### src/rtl/memory_arbiter_pkg.sv
// Shared types and constants for the memory arbiter and its round-robin picker.
package MemoryArbiterPkg;

    typedef enum logic [1:0] {
        IDLE      = 2'd0,
        ISSUE     = 2'd1,
        WAIT_DATA = 2'd2
    } arb_state_e;

    localparam int WAIT_CNT_W = 8;

    // Successor of idx in a ring of n requesters.
    function automatic int next_index(input int idx, input int n);
        return (idx + 1 >= n) ? 0 : idx + 1;
    endfunction

endpackage

### src/rtl/memory_arbiter_if.sv
// Requester and main-memory signals of the arbiter, bundled with arbiter/driver views.
interface memory_arbiter_if #(
    parameter int NUM_REQUESTERS = 4,
    parameter int ADDR_WIDTH     = 32,
    parameter int DATA_WIDTH     = 32
);
    logic [NUM_REQUESTERS-1:0]                 aRequest;
    logic [NUM_REQUESTERS-1:0][ADDR_WIDTH-1:0] aRequestAddr;
    logic [NUM_REQUESTERS-1:0]                 anOutGrant;
    logic [DATA_WIDTH-1:0]                     anOutReadData;
    logic [NUM_REQUESTERS-1:0]                 anOutReadValid;
    logic [ADDR_WIDTH-1:0]                     anOutMemoryAddr;
    logic                                      anOutMemoryEnable;
    logic [DATA_WIDTH-1:0]                     aMemoryData;
    logic                                      aMemoryValid;
    logic                                      anOutTimeoutError;

    modport slave (
        input  aRequest, aRequestAddr, aMemoryData, aMemoryValid,
        output anOutGrant, anOutReadData, anOutReadValid, anOutMemoryAddr,
               anOutMemoryEnable, anOutTimeoutError
    );

    modport master (
        output aRequest, aRequestAddr, aMemoryData, aMemoryValid,
        input  anOutGrant, anOutReadData, anOutReadValid, anOutMemoryAddr,
               anOutMemoryEnable, anOutTimeoutError
    );
endinterface

### src/rtl/memory_arbiter_picker.sv
// Combinational round-robin picker: first requester strictly after last_winner, wrapping.
module RoundRobinPicker
    import MemoryArbiterPkg::*;
#(
    parameter int NUM_REQUESTERS = 4
) (
    input  logic [NUM_REQUESTERS-1:0]         request,
    input  logic [$clog2(NUM_REQUESTERS)-1:0] last_winner,
    output logic [NUM_REQUESTERS-1:0]         grant,
    output logic                              grant_valid
);
    localparam int IDX_W = $clog2(NUM_REQUESTERS);

    int idx;

    always_comb begin
        grant       = '0;
        grant_valid = 1'b0;
        idx         = next_index(int'(last_winner), NUM_REQUESTERS);
        for (int k = 0; k < NUM_REQUESTERS; k++) begin
            if (!grant_valid && request[IDX_W'(idx)]) begin
                grant[IDX_W'(idx)] = 1'b1;
                grant_valid        = 1'b1;
            end
            idx = next_index(idx, NUM_REQUESTERS);
        end
    end
endmodule

### src/rtl/memory_arbiter.sv
// Single-outstanding read arbiter: round-robin grant, one-cycle memory strobe,
// data return with a bounded wait and a sticky timeout flag.
module memory_arbiter
    import MemoryArbiterPkg::*;
#(
    parameter int NUM_REQUESTERS = 4,
    parameter int ADDR_WIDTH     = 32,
    parameter int DATA_WIDTH     = 32,
    parameter int TIMEOUT_CYCLES = 255
) (
    input  logic             aClock,
    input  logic             aReset,
    memory_arbiter_if.slave  bus
);
    localparam int                    IDX_W     = $clog2(NUM_REQUESTERS);
    localparam logic [WAIT_CNT_W-1:0] WAIT_LAST = WAIT_CNT_W'(TIMEOUT_CYCLES - 1);

    arb_state_e state, state_next;

    logic [NUM_REQUESTERS-1:0] grant_q, read_valid_q, eligible, pick_grant;
    logic                      pick_valid;
    logic [IDX_W-1:0]          rr_ptr, last_winner, win_idx;
    logic [ADDR_WIDTH-1:0]     mem_addr_q;
    logic [DATA_WIDTH-1:0]     read_data_q;
    logic                      mem_en_q, timeout_q, timeout_hit;
    logic [WAIT_CNT_W-1:0]     wait_cnt;

    // A requester completing this cycle still has its request up; skip it.
    assign eligible    = bus.aRequest & ~read_valid_q;
    // rr_ptr is the first index to search; the picker wants the one before it.
    assign last_winner = (rr_ptr == '0) ? IDX_W'(NUM_REQUESTERS - 1) : rr_ptr - 1'b1;
    assign timeout_hit = (state == WAIT_DATA) && !bus.aMemoryValid && (wait_cnt == WAIT_LAST);

    RoundRobinPicker #(.NUM_REQUESTERS(NUM_REQUESTERS)) u_picker (
        .request     (eligible),
        .last_winner (last_winner),
        .grant       (pick_grant),
        .grant_valid (pick_valid)
    );

    always_comb begin
        win_idx = '0;
        for (int i = 0; i < NUM_REQUESTERS; i++)
            if (pick_grant[i]) win_idx = IDX_W'(i);
    end

    always_ff @(posedge aClock) begin
        if (aReset) state <= IDLE;
        else        state <= state_next;
    end

    always_comb begin
        state_next = state;
        case (state)
            IDLE:      if (pick_valid) state_next = ISSUE;
            ISSUE:     state_next = WAIT_DATA;
            WAIT_DATA: if (bus.aMemoryValid || timeout_hit) state_next = IDLE;
            default:   state_next = IDLE;
        endcase
    end

    always_ff @(posedge aClock) begin
        if (aReset) begin
            grant_q      <= '0;
            read_valid_q <= '0;
            mem_addr_q   <= '0;
            read_data_q  <= '0;
            mem_en_q     <= 1'b0;
            timeout_q    <= 1'b0;
            wait_cnt     <= '0;
            rr_ptr       <= '0;
        end else begin
            read_valid_q <= '0;
            mem_en_q     <= 1'b0;
            case (state)
                IDLE: if (pick_valid) begin
                    grant_q    <= pick_grant;
                    mem_addr_q <= bus.aRequestAddr[win_idx];
                    mem_en_q   <= 1'b1;
                    rr_ptr     <= IDX_W'(next_index(int'(win_idx), NUM_REQUESTERS));
                end
                ISSUE: wait_cnt <= '0;
                WAIT_DATA: begin
                    // Real data beats a timeout landing in the same cycle.
                    if (bus.aMemoryValid) begin
                        read_data_q  <= bus.aMemoryData;
                        read_valid_q <= grant_q;
                        grant_q      <= '0;
                    end else if (timeout_hit) begin
                        read_data_q  <= '0;
                        read_valid_q <= grant_q;
                        grant_q      <= '0;
                        timeout_q    <= 1'b1;
                    end else begin
                        wait_cnt <= wait_cnt + 1'b1;
                    end
                end
                default: ;
            endcase
        end
    end

    assign bus.anOutGrant        = grant_q;
    assign bus.anOutReadValid    = read_valid_q;
    assign bus.anOutMemoryAddr   = mem_addr_q;
    assign bus.anOutReadData     = read_data_q;
    assign bus.anOutMemoryEnable = mem_en_q;
    assign bus.anOutTimeoutError = timeout_q;
endmodule

### src/flat_wrapper.sv
// flat-port wrapper written by rule: the top's interface ports become plain ports
module memory_arbiter_flat import MemoryArbiterPkg::*;
#(
    parameter int NUM_REQUESTERS = 4,
    parameter int ADDR_WIDTH     = 32,
    parameter int DATA_WIDTH     = 32,
    parameter int TIMEOUT_CYCLES = 255
)
  (aClock, aReset, bus_aRequest, bus_aRequestAddr, bus_aMemoryData, bus_aMemoryValid, bus_anOutGrant, bus_anOutReadData, bus_anOutReadValid, bus_anOutMemoryAddr, bus_anOutMemoryEnable, bus_anOutTimeoutError);
  memory_arbiter_if #(.NUM_REQUESTERS(NUM_REQUESTERS), .ADDR_WIDTH(ADDR_WIDTH), .DATA_WIDTH(DATA_WIDTH)) bus_i ();
  input  logic aClock;
  input  logic aReset;
  input wire logic [$bits(bus_i.aRequest)-1:0] bus_aRequest;
  input wire logic [$bits(bus_i.aRequestAddr)-1:0] bus_aRequestAddr;
  input wire logic [$bits(bus_i.aMemoryData)-1:0] bus_aMemoryData;
  input wire logic [$bits(bus_i.aMemoryValid)-1:0] bus_aMemoryValid;
  output wire logic [$bits(bus_i.anOutGrant)-1:0] bus_anOutGrant;
  output wire logic [$bits(bus_i.anOutReadData)-1:0] bus_anOutReadData;
  output wire logic [$bits(bus_i.anOutReadValid)-1:0] bus_anOutReadValid;
  output wire logic [$bits(bus_i.anOutMemoryAddr)-1:0] bus_anOutMemoryAddr;
  output wire logic [$bits(bus_i.anOutMemoryEnable)-1:0] bus_anOutMemoryEnable;
  output wire logic [$bits(bus_i.anOutTimeoutError)-1:0] bus_anOutTimeoutError;
  assign bus_i.aRequest = bus_aRequest;
  assign bus_i.aRequestAddr = bus_aRequestAddr;
  assign bus_i.aMemoryData = bus_aMemoryData;
  assign bus_i.aMemoryValid = bus_aMemoryValid;
  assign bus_anOutGrant = bus_i.anOutGrant;
  assign bus_anOutReadData = bus_i.anOutReadData;
  assign bus_anOutReadValid = bus_i.anOutReadValid;
  assign bus_anOutMemoryAddr = bus_i.anOutMemoryAddr;
  assign bus_anOutMemoryEnable = bus_i.anOutMemoryEnable;
  assign bus_anOutTimeoutError = bus_i.anOutTimeoutError;
  memory_arbiter #(.NUM_REQUESTERS(NUM_REQUESTERS), .ADDR_WIDTH(ADDR_WIDTH), .DATA_WIDTH(DATA_WIDTH), .TIMEOUT_CYCLES(TIMEOUT_CYCLES)) u_core (.aClock(aClock), .aReset(aReset), .bus(bus_i));
endmodule
### config.mk
export PLATFORM = asap7
export DESIGN_NAME = memory_arbiter_flat
export DESIGN_NICKNAME = d
export VERILOG_FILES = /design/src/rtl/memory_arbiter_pkg.sv /design/src/rtl/memory_arbiter_if.sv /design/src/rtl/memory_arbiter_picker.sv /design/src/rtl/memory_arbiter.sv /design/src/flat_wrapper.sv
export SDC_FILE = /design/constraint.sdc
export NUM_CORES = 1
export LEC_CHECK = 0
export BUFFER_PORTS_ARGS = -buffer_cell BUFx2_ASAP7_75t_R
export CAP_MARGIN = 15
export CORE_MARGIN = 1
export CORE_UTILIZATION = 23
export CORNER = TC
export DETAILED_ROUTE_END_ITERATION = 6
export PLACE_DENSITY = 0.55
export SLEW_MARGIN = 20
export SYNTH_ARGS = -nofsm -noshare
export SYNTH_HDL_FRONTEND = slang
export SYNTH_SLANG_ARGS = --single-unit
export TNS_END_PERCENT = 10
### constraint.sdc
# times in ps, capacitances in fF
create_clock -name aClock -period 320 [get_ports aClock]
set_input_delay 64 -clock aClock [delete_from_list [all_inputs] [get_ports aClock]]
set_output_delay 64 -clock aClock [all_outputs]
set_load 2 [all_outputs]
==> results of run 1 <==
## power groups by stage
stage	clock network (mW)	logic [mW]	registers [mW]
detailed placement	0	0.231	0.367
global route	0.265	0.240	0.355
finish	0.251	0.227	0.354
CTS	0.257	0.232	0.354
global placement	0	0.231	0.367
floorplan	0	0.170	0.365
## stage by stage
step                instances  util [%]  worst slack (ps)
global route              763      29.4              38.6
detailed placement        747      28.4              33.7
floorplan                 482         -              62.1
CTS                       763      29.4              44.4
global placement          747      28.4              32.2
finish                    763      29.4              42.7
## layer usage
layer | part of all wire, % | wire (um)
M2 | 42 | 715
M3 | 43 | 739
M4 | 11 | 197
M5 | 3.6 | 62
M6 | 0 | 0
M7 | 0 | 0
## registers in the layout, indices dropped and copies added, names as in the netlist
signal	flops
u_core.bus.anOutMemoryAddr	32
u_core.bus.anOutReadData	32
u_core.bus.anOutTimeoutError	1
u_core.rr_ptr	2
u_core.wait_cnt	8
u_core.bus.anOutReadValid	2
u_core.bus.anOutMemoryEnable	1
u_core.bus.anOutGrant	2
u_core.state	2
## layout make-up
cell class / instances / area, um2 / share of cell area, %
multi-input combinational: 262 / 37.2 / 43.2
sequential: 82 / 23.9 / 27.8
timing repair buffer: 191 / 14.6 / 16.9
tap: 126 / 3.67 / 4.27
inverter: 82 / 3.59 / 4.17
clock buffer: 11 / 1.79 / 2.08
clock inverter: 5 / 1.18 / 1.37
tie: 4 / 0.175 / 0.203
## synth_stat cells
cell / count
AND3x1: 3
NOR3x1: 2
OA31x2: 2
AO21x1: 6
INVx1: 82
BUFx3: 4
BUFx4f: 1
AND4x1: 3
DFFHQNx1: 82
TIELOx1: 1
XOR2x2: 1
OA211x2: 33
OAI21x1: 2
NAND2x1: 6
AO211x2: 64
BUFx2: 44
BUFx5: 1
AO22x1: 34
OAI22x1: 1
BUFx4: 1
OA21x2: 6
AOI211x1: 5
BUFx6f: 1
NOR2x1: 5
OR3x1: 36
OR4x1: 5
AO32x1: 3
OR2x2: 1
AOI21x1: 36
OR5x1: 2
AND2x2: 6
## cells by family after synthesis
family | share of synthesized area [%]
flops | 34.8
other cells | 0.0637
xor+xnor | 0.233
simple gates | 9.25
buf+inv | 11.1
compound gates | 44.6
## worst min path at each step
stage	endpoint	slack (ps)	cells after the start	startpoint
floorplan	u_core.bus.anOutTimeoutError	52	1	u_core.bus.anOutTimeoutError
global placement	u_core.bus.anOutTimeoutError	53	1	u_core.bus.anOutTimeoutError
detailed placement	u_core.bus.anOutTimeoutError	55	1	u_core.bus.anOutTimeoutError
CTS	u_core.bus.anOutReadData[18]	9	2	bus_aMemoryData[18]
global route	u_core.bus.anOutReadData[8]	7	2	bus_aMemoryData[8]
finish	u_core.bus.anOutReadData[23]	13	2	bus_aMemoryData[23]
==> out/metrics.yaml, run 1 <==
sta:
  hold_viol_final: 0
  final.min_clock_period_ps: 277
  fin_tns_setup_ps: 0
  clock.fmax_ghz: 3.61
  rsz0062_at_grt: "false"
  tightest_slew_ps: 151
  slew_viol_final: 0
  slew_headroom_pct: 52.7
  whs_ps: 12.6
  setup_viol: 0
  clock_skew_ps: 5.21
  fin_crit_sh_pct: 86.7
worst_setup_path:
  arrival_ps: 333
  slowest_stage: "DFFHQNx1"
  timing.rr.end: "u_core.bus.anOutMemoryAddr[7]"
  cp.required_ps: 375
  crit_top_cell: "AO211x2"
  path_buf_inv: 1
  rr_startpoint: "u_core.bus.anOutReadValid[0]"
  path_depth: 5
  setup.worst_path.end: "u_core.bus.anOutMemoryAddr[7]"
  r2r_slack_ps: 43
  crit_type: "reg -> reg"
  critical-path-max-stage-delay_ps: 71
  crit_start: "u_core.bus.anOutReadValid[0]"
  worstSetupStartpointType: "flop"
  crit_path_end_kind: "flop"
  crit_family: "compound AO/OA/AOI/OAI gates"
  crit_chain: "NAND2x1 > BUFx3 > AO211x2 > AO211x2 > OA211x2"
  cp_max_fo: 22
  r2r_cells: 5
clocking:
  clockBufferDepth: 2
  cts_setup_buffers: 0
  clkSlewWorstSetupHoldPaths_ps: 30
  numCtsBuffers: 9
  cts_tree: "done"
  cts.repair.resized: 0
  clock-sinks: 82
  postCtsHoldBufs: 0
  insertion_delay_ps: 67
  root_buffer: "BUFx4"
  htree_num_levels: 3
floorplanning:
  fp.dieW_um: 19.3
  initial_core_util_pct: 23.5
  core_region_area_um2: 293
  row_count: 63
  io_pins: 241
  die_area_um2: 372
  die_h_um: 19.3
grt:
  gr-usage-m4_pct: 2.78
  gr-max-usage-layer: "M2"
  grt_pass1_wl_um: 2540
  grt_max_degree: 45
  grt_pass1_vias: 4696
  grt_overflow: 0
  grt_util_m2_pct: 12.7
  gr-usage-m3_pct: 10.1
  track_usage_pct: 5.53
detailed_routing:
  drtIter0Drc: 83
  via_per_inst: 6.49
  ant_nets: 0
  routed_wl_um: 1720
  drc: 0
  via_count: 4954
  dr.pass1.iters: 4
  detail_route.wl_per_cell_um: 2.25
logic_synthesis:
  yosysTopAreaCellShare_pct: 34.8
  yosysWarningCount: 1
  yosysTopAreaCell: "DFFHQNx1"
  synthDistinctLibCells: 31
  synth.avg_cell_area_um2: 0.143
  synthesis.area_um2: 68.7
  ys_seq_area_share_pct: 34.8
  synthTopCellsByArea: "DFFHQNx1, AO211x2, AO22x1, AOI21x1, OA211x2"
  ys_ff_latch: 82
  syn_inst: 479
pwr:
  pwr-share-comb_pct: 27.3
  intPower_mw: 0.570
  p_leak_nw: 67.3
  total_power_mw: 0.832
  switching_share_pct: 31.5
  p_per_area_nw_per_um2: 9660
  ir_drop_v: 0.00288
  p_seq_share_pct: 42.5
  switching_power_mw: 0.262
  pwr-share-clk_pct: 30.1
job:
  cap_violations: 0
final_layout:
  fin_nets: 799
  final_common_cell: "BUFx2"
  n_antenna_cell: 0
  area_delta_synth_final_pct: 25.2
  final_cell_mix: "BUFx2, INVx1, DFFHQNx1, AO211x2"
  nFillCells: 1318
  design_area_um2: 86.1
  drive_above_1_share_pct: 50.9
place:
  hpwl_um: 1250
  postPlaceCellArea_um2: 83.1
  place_congestion: 0.553
  port_buffers: 172
run_status:
  outcome: "complete, no violations"
hold_path:
  min_path_type: "in -> reg"
Power figures use the tool's default switching activity.
==> run 2, diff against run 1 <==
CTS_BUF_LIST = BUFx8_ASAP7_75t_R   (was unset)
==> out/metrics.yaml, run 2 (same netlist as run 1, synthesis figures left out) <==
run_status:
  outcome: "complete, no violations"  # unchanged
grt:
  grt_pass1_vias: 4693  # was 4696
  grt_max_degree: 45  # unchanged
  grt_pass1_wl_um: 2550  # was 2540 um
  track_usage_pct: 5.52  # was 5.53%
  grt_overflow: 0  # unchanged
pwr:
  ir_drop_v: 0.00282  # was 0.00288 V
  p_per_area_nw_per_um2: 9570  # was 9660 nW/um2
  p_leak_nw: 67.1  # was 67.3 nW
detailed_routing:
  via_per_inst: 6.52  # was 6.49
  ant_nets: 0  # unchanged
  via_count: 4975  # was 4954
  drtIter0Drc: 107  # was 83
  detail_route.wl_per_cell_um: 2.24  # was 2.25 um
  routed_wl_um: 1710  # was 1720 um
  dr.pass1.iters: 4  # unchanged
  drc: 0  # unchanged
sta:
  rsz0062_at_grt: "false"  # unchanged
  slew_viol_final: 0  # unchanged
  clock_skew_ps: 3.34  # was 5.21 ps
  fin_tns_setup_ps: 0  # unchanged
  hold_viol_final: 0  # unchanged
  tightest_slew_ps: 153  # was 151 ps
  slew_headroom_pct: 52.1  # was 52.7%
  final.min_clock_period_ps: 273  # was 277 ps
  setup_viol: 0  # unchanged
  clock.fmax_ghz: 3.66  # was 3.61 GHz
  finalWorstSetupSlack_ps: 46.9  # was 42.7 ps
  fin_crit_sh_pct: 85.3  # was 86.7%
place:
  place_congestion: 0.553  # unchanged
  hpwl_um: 1250  # unchanged
  place_ws_ps: 33.7  # unchanged
  port_buffers: 172  # unchanged
clocking:
  cts_tree: "done"  # unchanged
  cts_setup_buffers: 0  # unchanged
  cts.repair.resized: 0  # unchanged
  clkSlewWorstSetupHoldPaths_ps: 19  # was 30 ps
  insertion_delay_ps: 56  # was 67 ps
  root_buffer: "BUFx8"  # was BUFx4
  clockBufferDepth: 2  # unchanged
  postCtsHoldBufs: 0  # unchanged
  clock-sinks: 82  # unchanged
  htree_num_levels: 3  # unchanged
  numCtsBuffers: 9  # unchanged
job:
  cap_violations: 0  # unchanged
worst_setup_path:
  crit_path_end_kind: "flop"  # unchanged
  crit_type: "reg -> reg"  # unchanged
  worstSetupStartpointType: "flop"  # unchanged
  cp_max_fo: 22  # unchanged
  cp.required_ps: 364  # was 375 ps
  arrival_ps: 317  # was 333 ps
floorplanning:
  core_region_area_um2: 293  # unchanged
  row_count: 63  # unchanged
  initial_core_util_pct: 23.5  # unchanged
  die_h_um: 19.3  # unchanged
  fp.dieW_um: 19.3  # unchanged
  io_pins: 241  # unchanged
  die_area_um2: 372  # unchanged
final_layout:
  final_util_pct: 29.4  # about the same
  area_delta_synth_final_pct: 25.2  # about the same
  final_cell_mix: "BUFx2, INVx1, DFFHQNx1, AO211x2"  # unchanged
  n_antenna_cell: 0  # unchanged
  fin_nets: 799  # unchanged
  drive_above_1_share_pct: 50.9  # unchanged
  final_common_cell: "BUFx2"  # unchanged
hold_path:
  min_path_type: "in -> reg"  # unchanged
## run 2: critical path, stage by stage (launching register included)
cell and delay (ps):
DFFHQNx1 68, NAND2x1 34, BUFx3 53, AO211x2 48, AO211x2 23, OA211x2 26
## run 2: area by class of cell
class | count | area, um2
Timing Repair Buffer | 191 | 14.6
Multi-Input combinational cell | 262 | 37.2
Clock inverter | 7 | 1.36
Sequential cell | 82 | 23.9
Tap cell | 126 | 3.67
Inverter | 82 | 3.59
Fill cell | 1316 | 207
Clock buffer | 9 | 1.57
Tie cell | 4 | 0.175
## run 2: power by group
group,internal [mW],total [mW],leakage (nW),switching (mW)
clock,0.110,0.240,3.04,0.131
sequential,0.339,0.355,18.4,0.0163
combinational,0.109,0.227,45.7,0.118
total,0.558,0.823,67.1,0.265
## run 2: stage by stage
stage          total power, mW  std cells  instance area [um2]  hold slack (ps)
2_1_floorplan            0.534        482                 68.8             51.9
3_3_place_gp             0.598        747                 83.1             53.5
3_5_place_dp             0.598        747                 83.1             54.9
4_1_cts                  0.834        763                 86.0             25.0
5_1_grt                  0.852        763                 86.0             24.2
6_report                 0.823        763                 86.0             26.7
## run 2: path summary, 6_finish.rpt
path,from,endpoint,slack [ps],depth (start not counted)
max reg2reg,u_core.bus.anOutReadValid[0],u_core.bus.anOutMemoryAddr[15],47,5
min reg2reg,u_core.bus.anOutTimeoutError,u_core.bus.anOutTimeoutError,54,1
min,bus_aMemoryData[23],u_core.bus.anOutReadData[23],27,2
max,u_core.bus.anOutReadValid[0],u_core.bus.anOutMemoryAddr[15],47,5
## run 2: metal layers
metal,track usage [%],routed length [um],vias up
M7,0,0,-
M6,0,0,0
M5,1.47,60,0
M4,2.78,197,67
M3,10.1,740,304
M2,12.7,712,2597
M1,-,-,2007
==> run 3, diff against run 2 <==
REMOVE_ABC_BUFFERS = 1   (was unset)
clock period = 330 ps   (was 320 ps; I/O delays follow)
==> out/metrics.yaml, run 3 (same netlist as run 1, synthesis figures left out) <==
place:
  place_ws_ps: 35.9  # was 33.7 ps
  hpwl_um: 1280  # was 1250 um
  numPlacedInstances: 747  # unchanged
  port_buffers: 172  # unchanged
  place_congestion: 0.545  # was 0.553
worst_setup_path:
  crit_path_end_kind: "flop"  # unchanged
  rr_startpoint: "u_core.wait_cnt[6]"  # was u_core.bus.anOutReadValid[0]
  cp_max_fo: 34  # was 22
  arrival_ps: 335  # was 317 ps
  cp.required_ps: 371  # was 364 ps
  critical-path-max-stage-delay_ps: 69  # was 68 ps
  r2r_cells: 4  # was 5
  crit_family: "compound AO/OA/AOI/OAI gates"  # unchanged
  slowest_stage: "DFFHQNx1"  # unchanged
  path_buf_inv: 0  # was 1
  crit_type: "reg -> reg"  # unchanged
  worstSetupStartpointType: "flop"  # unchanged
  timing.rr.end: "u_core.bus.anOutReadData[18]"  # was u_core.bus.anOutMemoryAddr[15]
  crit_chain: "OR4x1 > OA31x2 > OA21x2 > AO22x1"  # was NAND2x1 > BUFx3 > AO211x2 > AO211x2 > OA211x2
  r2r_slack_ps: 36  # was 47 ps
sta:
  rsz0062_at_grt: "false"  # unchanged
  final.min_clock_period_ps: 294  # was 273 ps
  clock.fmax_ghz: 3.40  # was 3.66 GHz
  clock_skew_ps: 4.41  # was 3.34 ps
  setup_viol: 0  # unchanged
  slew_viol_final: 0  # unchanged
  hold_viol_final: 0  # unchanged
  slew_headroom_pct: 59.6  # was 52.1%
  finalWorstSetupSlack_ps: 35.8  # was 46.9 ps
  tightest_slew_ps: 129  # was 153 ps
  fin_crit_sh_pct: 89.2  # was 85.3%
hold_path:
  min_path_type: "in -> reg"  # unchanged
  holdPathStages: 2  # unchanged
  worstHoldStart: "bus_aMemoryData[10]"  # was bus_aMemoryData[23]
  min_to: "u_core.bus.anOutReadData[10]"  # was u_core.bus.anOutReadData[23]
clocking:
  root_buffer: "BUFx8"  # unchanged
  clkSlewWorstSetupHoldPaths_ps: 18  # was 19 ps
  htree_num_levels: 3  # unchanged
  cts.repair.resized: 0  # unchanged
  numCtsBuffers: 9  # unchanged
  insertion_delay_ps: 56  # about the same
  clock-sinks: 82  # unchanged
  postCtsHoldBufs: 0  # unchanged
  cts_tree: "done"  # unchanged
  clockBufferDepth: 2  # unchanged
  cts_setup_buffers: 0  # unchanged
grt:
  grt_overflow: 0  # unchanged
  gr-usage-m3_pct: 9.87  # was 10.1%
  grt_pass1_wl_um: 2600  # was 2550 um
  gr-max-usage-layer: "M2"  # unchanged
  grt_max_degree: 45  # unchanged
  grt_util_m2_pct: 12.5  # was 12.7%
  gr-usage-m4_pct: 4.08  # was 2.78%
  grt_pass1_vias: 4706  # was 4693
  track_usage_pct: 5.67  # was 5.52%
detailed_routing:
  ant_nets: 0  # unchanged
  drtIter0Drc: 128  # was 107
  drc: 0  # unchanged
  via_per_inst: 6.48  # was 6.52
  via_count: 4946  # was 4975
  routed_wl_um: 1750  # was 1710 um
  detail_route.wl_per_cell_um: 2.29  # was 2.24 um
  dr.pass1.iters: 4  # unchanged
floorplanning:
  fp.dieW_um: 19.3  # unchanged
  core_region_area_um2: 293  # unchanged
  die_area_um2: 372  # unchanged
  io_pins: 241  # unchanged
  row_count: 63  # unchanged
  die_h_um: 19.3  # unchanged
  initial_core_util_pct: 23.5  # unchanged
final_layout:
  fin_nets: 799  # unchanged
  n_antenna_cell: 0  # unchanged
  fin_cells: 763  # unchanged
  final_common_cell: "BUFx2"  # unchanged
  area_delta_synth_final_pct: 24.0  # was 25.2%
  drive_above_1_share_pct: 50.5  # was 50.9%
  final_cell_mix: "BUFx2, INVx1, DFFHQNx1, AO211x2"  # unchanged
run_status:
  outcome: "complete, no violations"  # unchanged
pwr:
  p_per_area_nw_per_um2: 9250  # was 9570 nW/um2
  p_leak_nw: 66.8  # was 67.1 nW
  ir_drop_v: 0.00212  # was 0.00282 V
job:
  cap_violations: 0  # unchanged
-- run 3: area by class of cell --
| cell class | instances | area (um2) |
|---|---|---|
| fillers | 1346 | 208 |
| multi-input cells | 262 | 37.2 |
| flip-flops and latches | 82 | 23.9 |
| repair buffers | 191 | 14.5 |
| well taps | 126 | 3.67 |
| inverters | 82 | 3.59 |
| clock buffers | 10 | 1.75 |
| clock inverters | 6 | 0.408 |
| tie cells | 4 | 0.175 |
-- run 3: layer usage --
metal,up-vias,routed length (um)
M2,2600,696
M5,0,58
M6,0,0
M7,-,0
M3,272,722
M1,2007,-
M4,67,272
-- run 3: how the worst max path moves through the flow --
stage                       start                        endpoint  cells past startpoint  slack [ps]
3_5_place_dp      bus_aRequest[3]  u_core.bus.anOutMemoryAddr[31]                      6          36
4_1_cts        u_core.wait_cnt[6]    u_core.bus.anOutReadData[18]                      4          38
2_1_floorplan     u_core.state[1]        u_core.bus.anOutGrant[1]                      4        -233
6_report       u_core.wait_cnt[6]    u_core.bus.anOutReadData[18]                      4          36
3_3_place_gp      bus_aRequest[3]  u_core.bus.anOutMemoryAddr[31]                      6          36
5_1_grt        u_core.wait_cnt[2]    u_core.bus.anOutReadData[18]                      4          25
-- run 3: power by group --
group	switching, mW	total [mW]	internal (mW)	leakage (nW)
Sequential	0.0186	0.348	0.330	18.4
Combinational	0.112	0.218	0.105	45.6
Clock	0.113	0.222	0.109	2.80
Total	0.244	0.788	0.544	66.8
-- run 3: per-stage QoR --
stage               hold slack, ps  util [%]  total power [mW]  area (um2)  setup TNS [ps]
floorplan                     51.0         -             0.504        64.8           -7769
global placement              53.3      28.3             0.580        83.0               0
detailed placement            54.1      28.3             0.580        83.0               0
CTS                           26.2      29.1             0.800        85.2               0
global route                  25.6      29.1             0.818        85.2               0
finish                        29.1      29.1             0.788        85.2               0
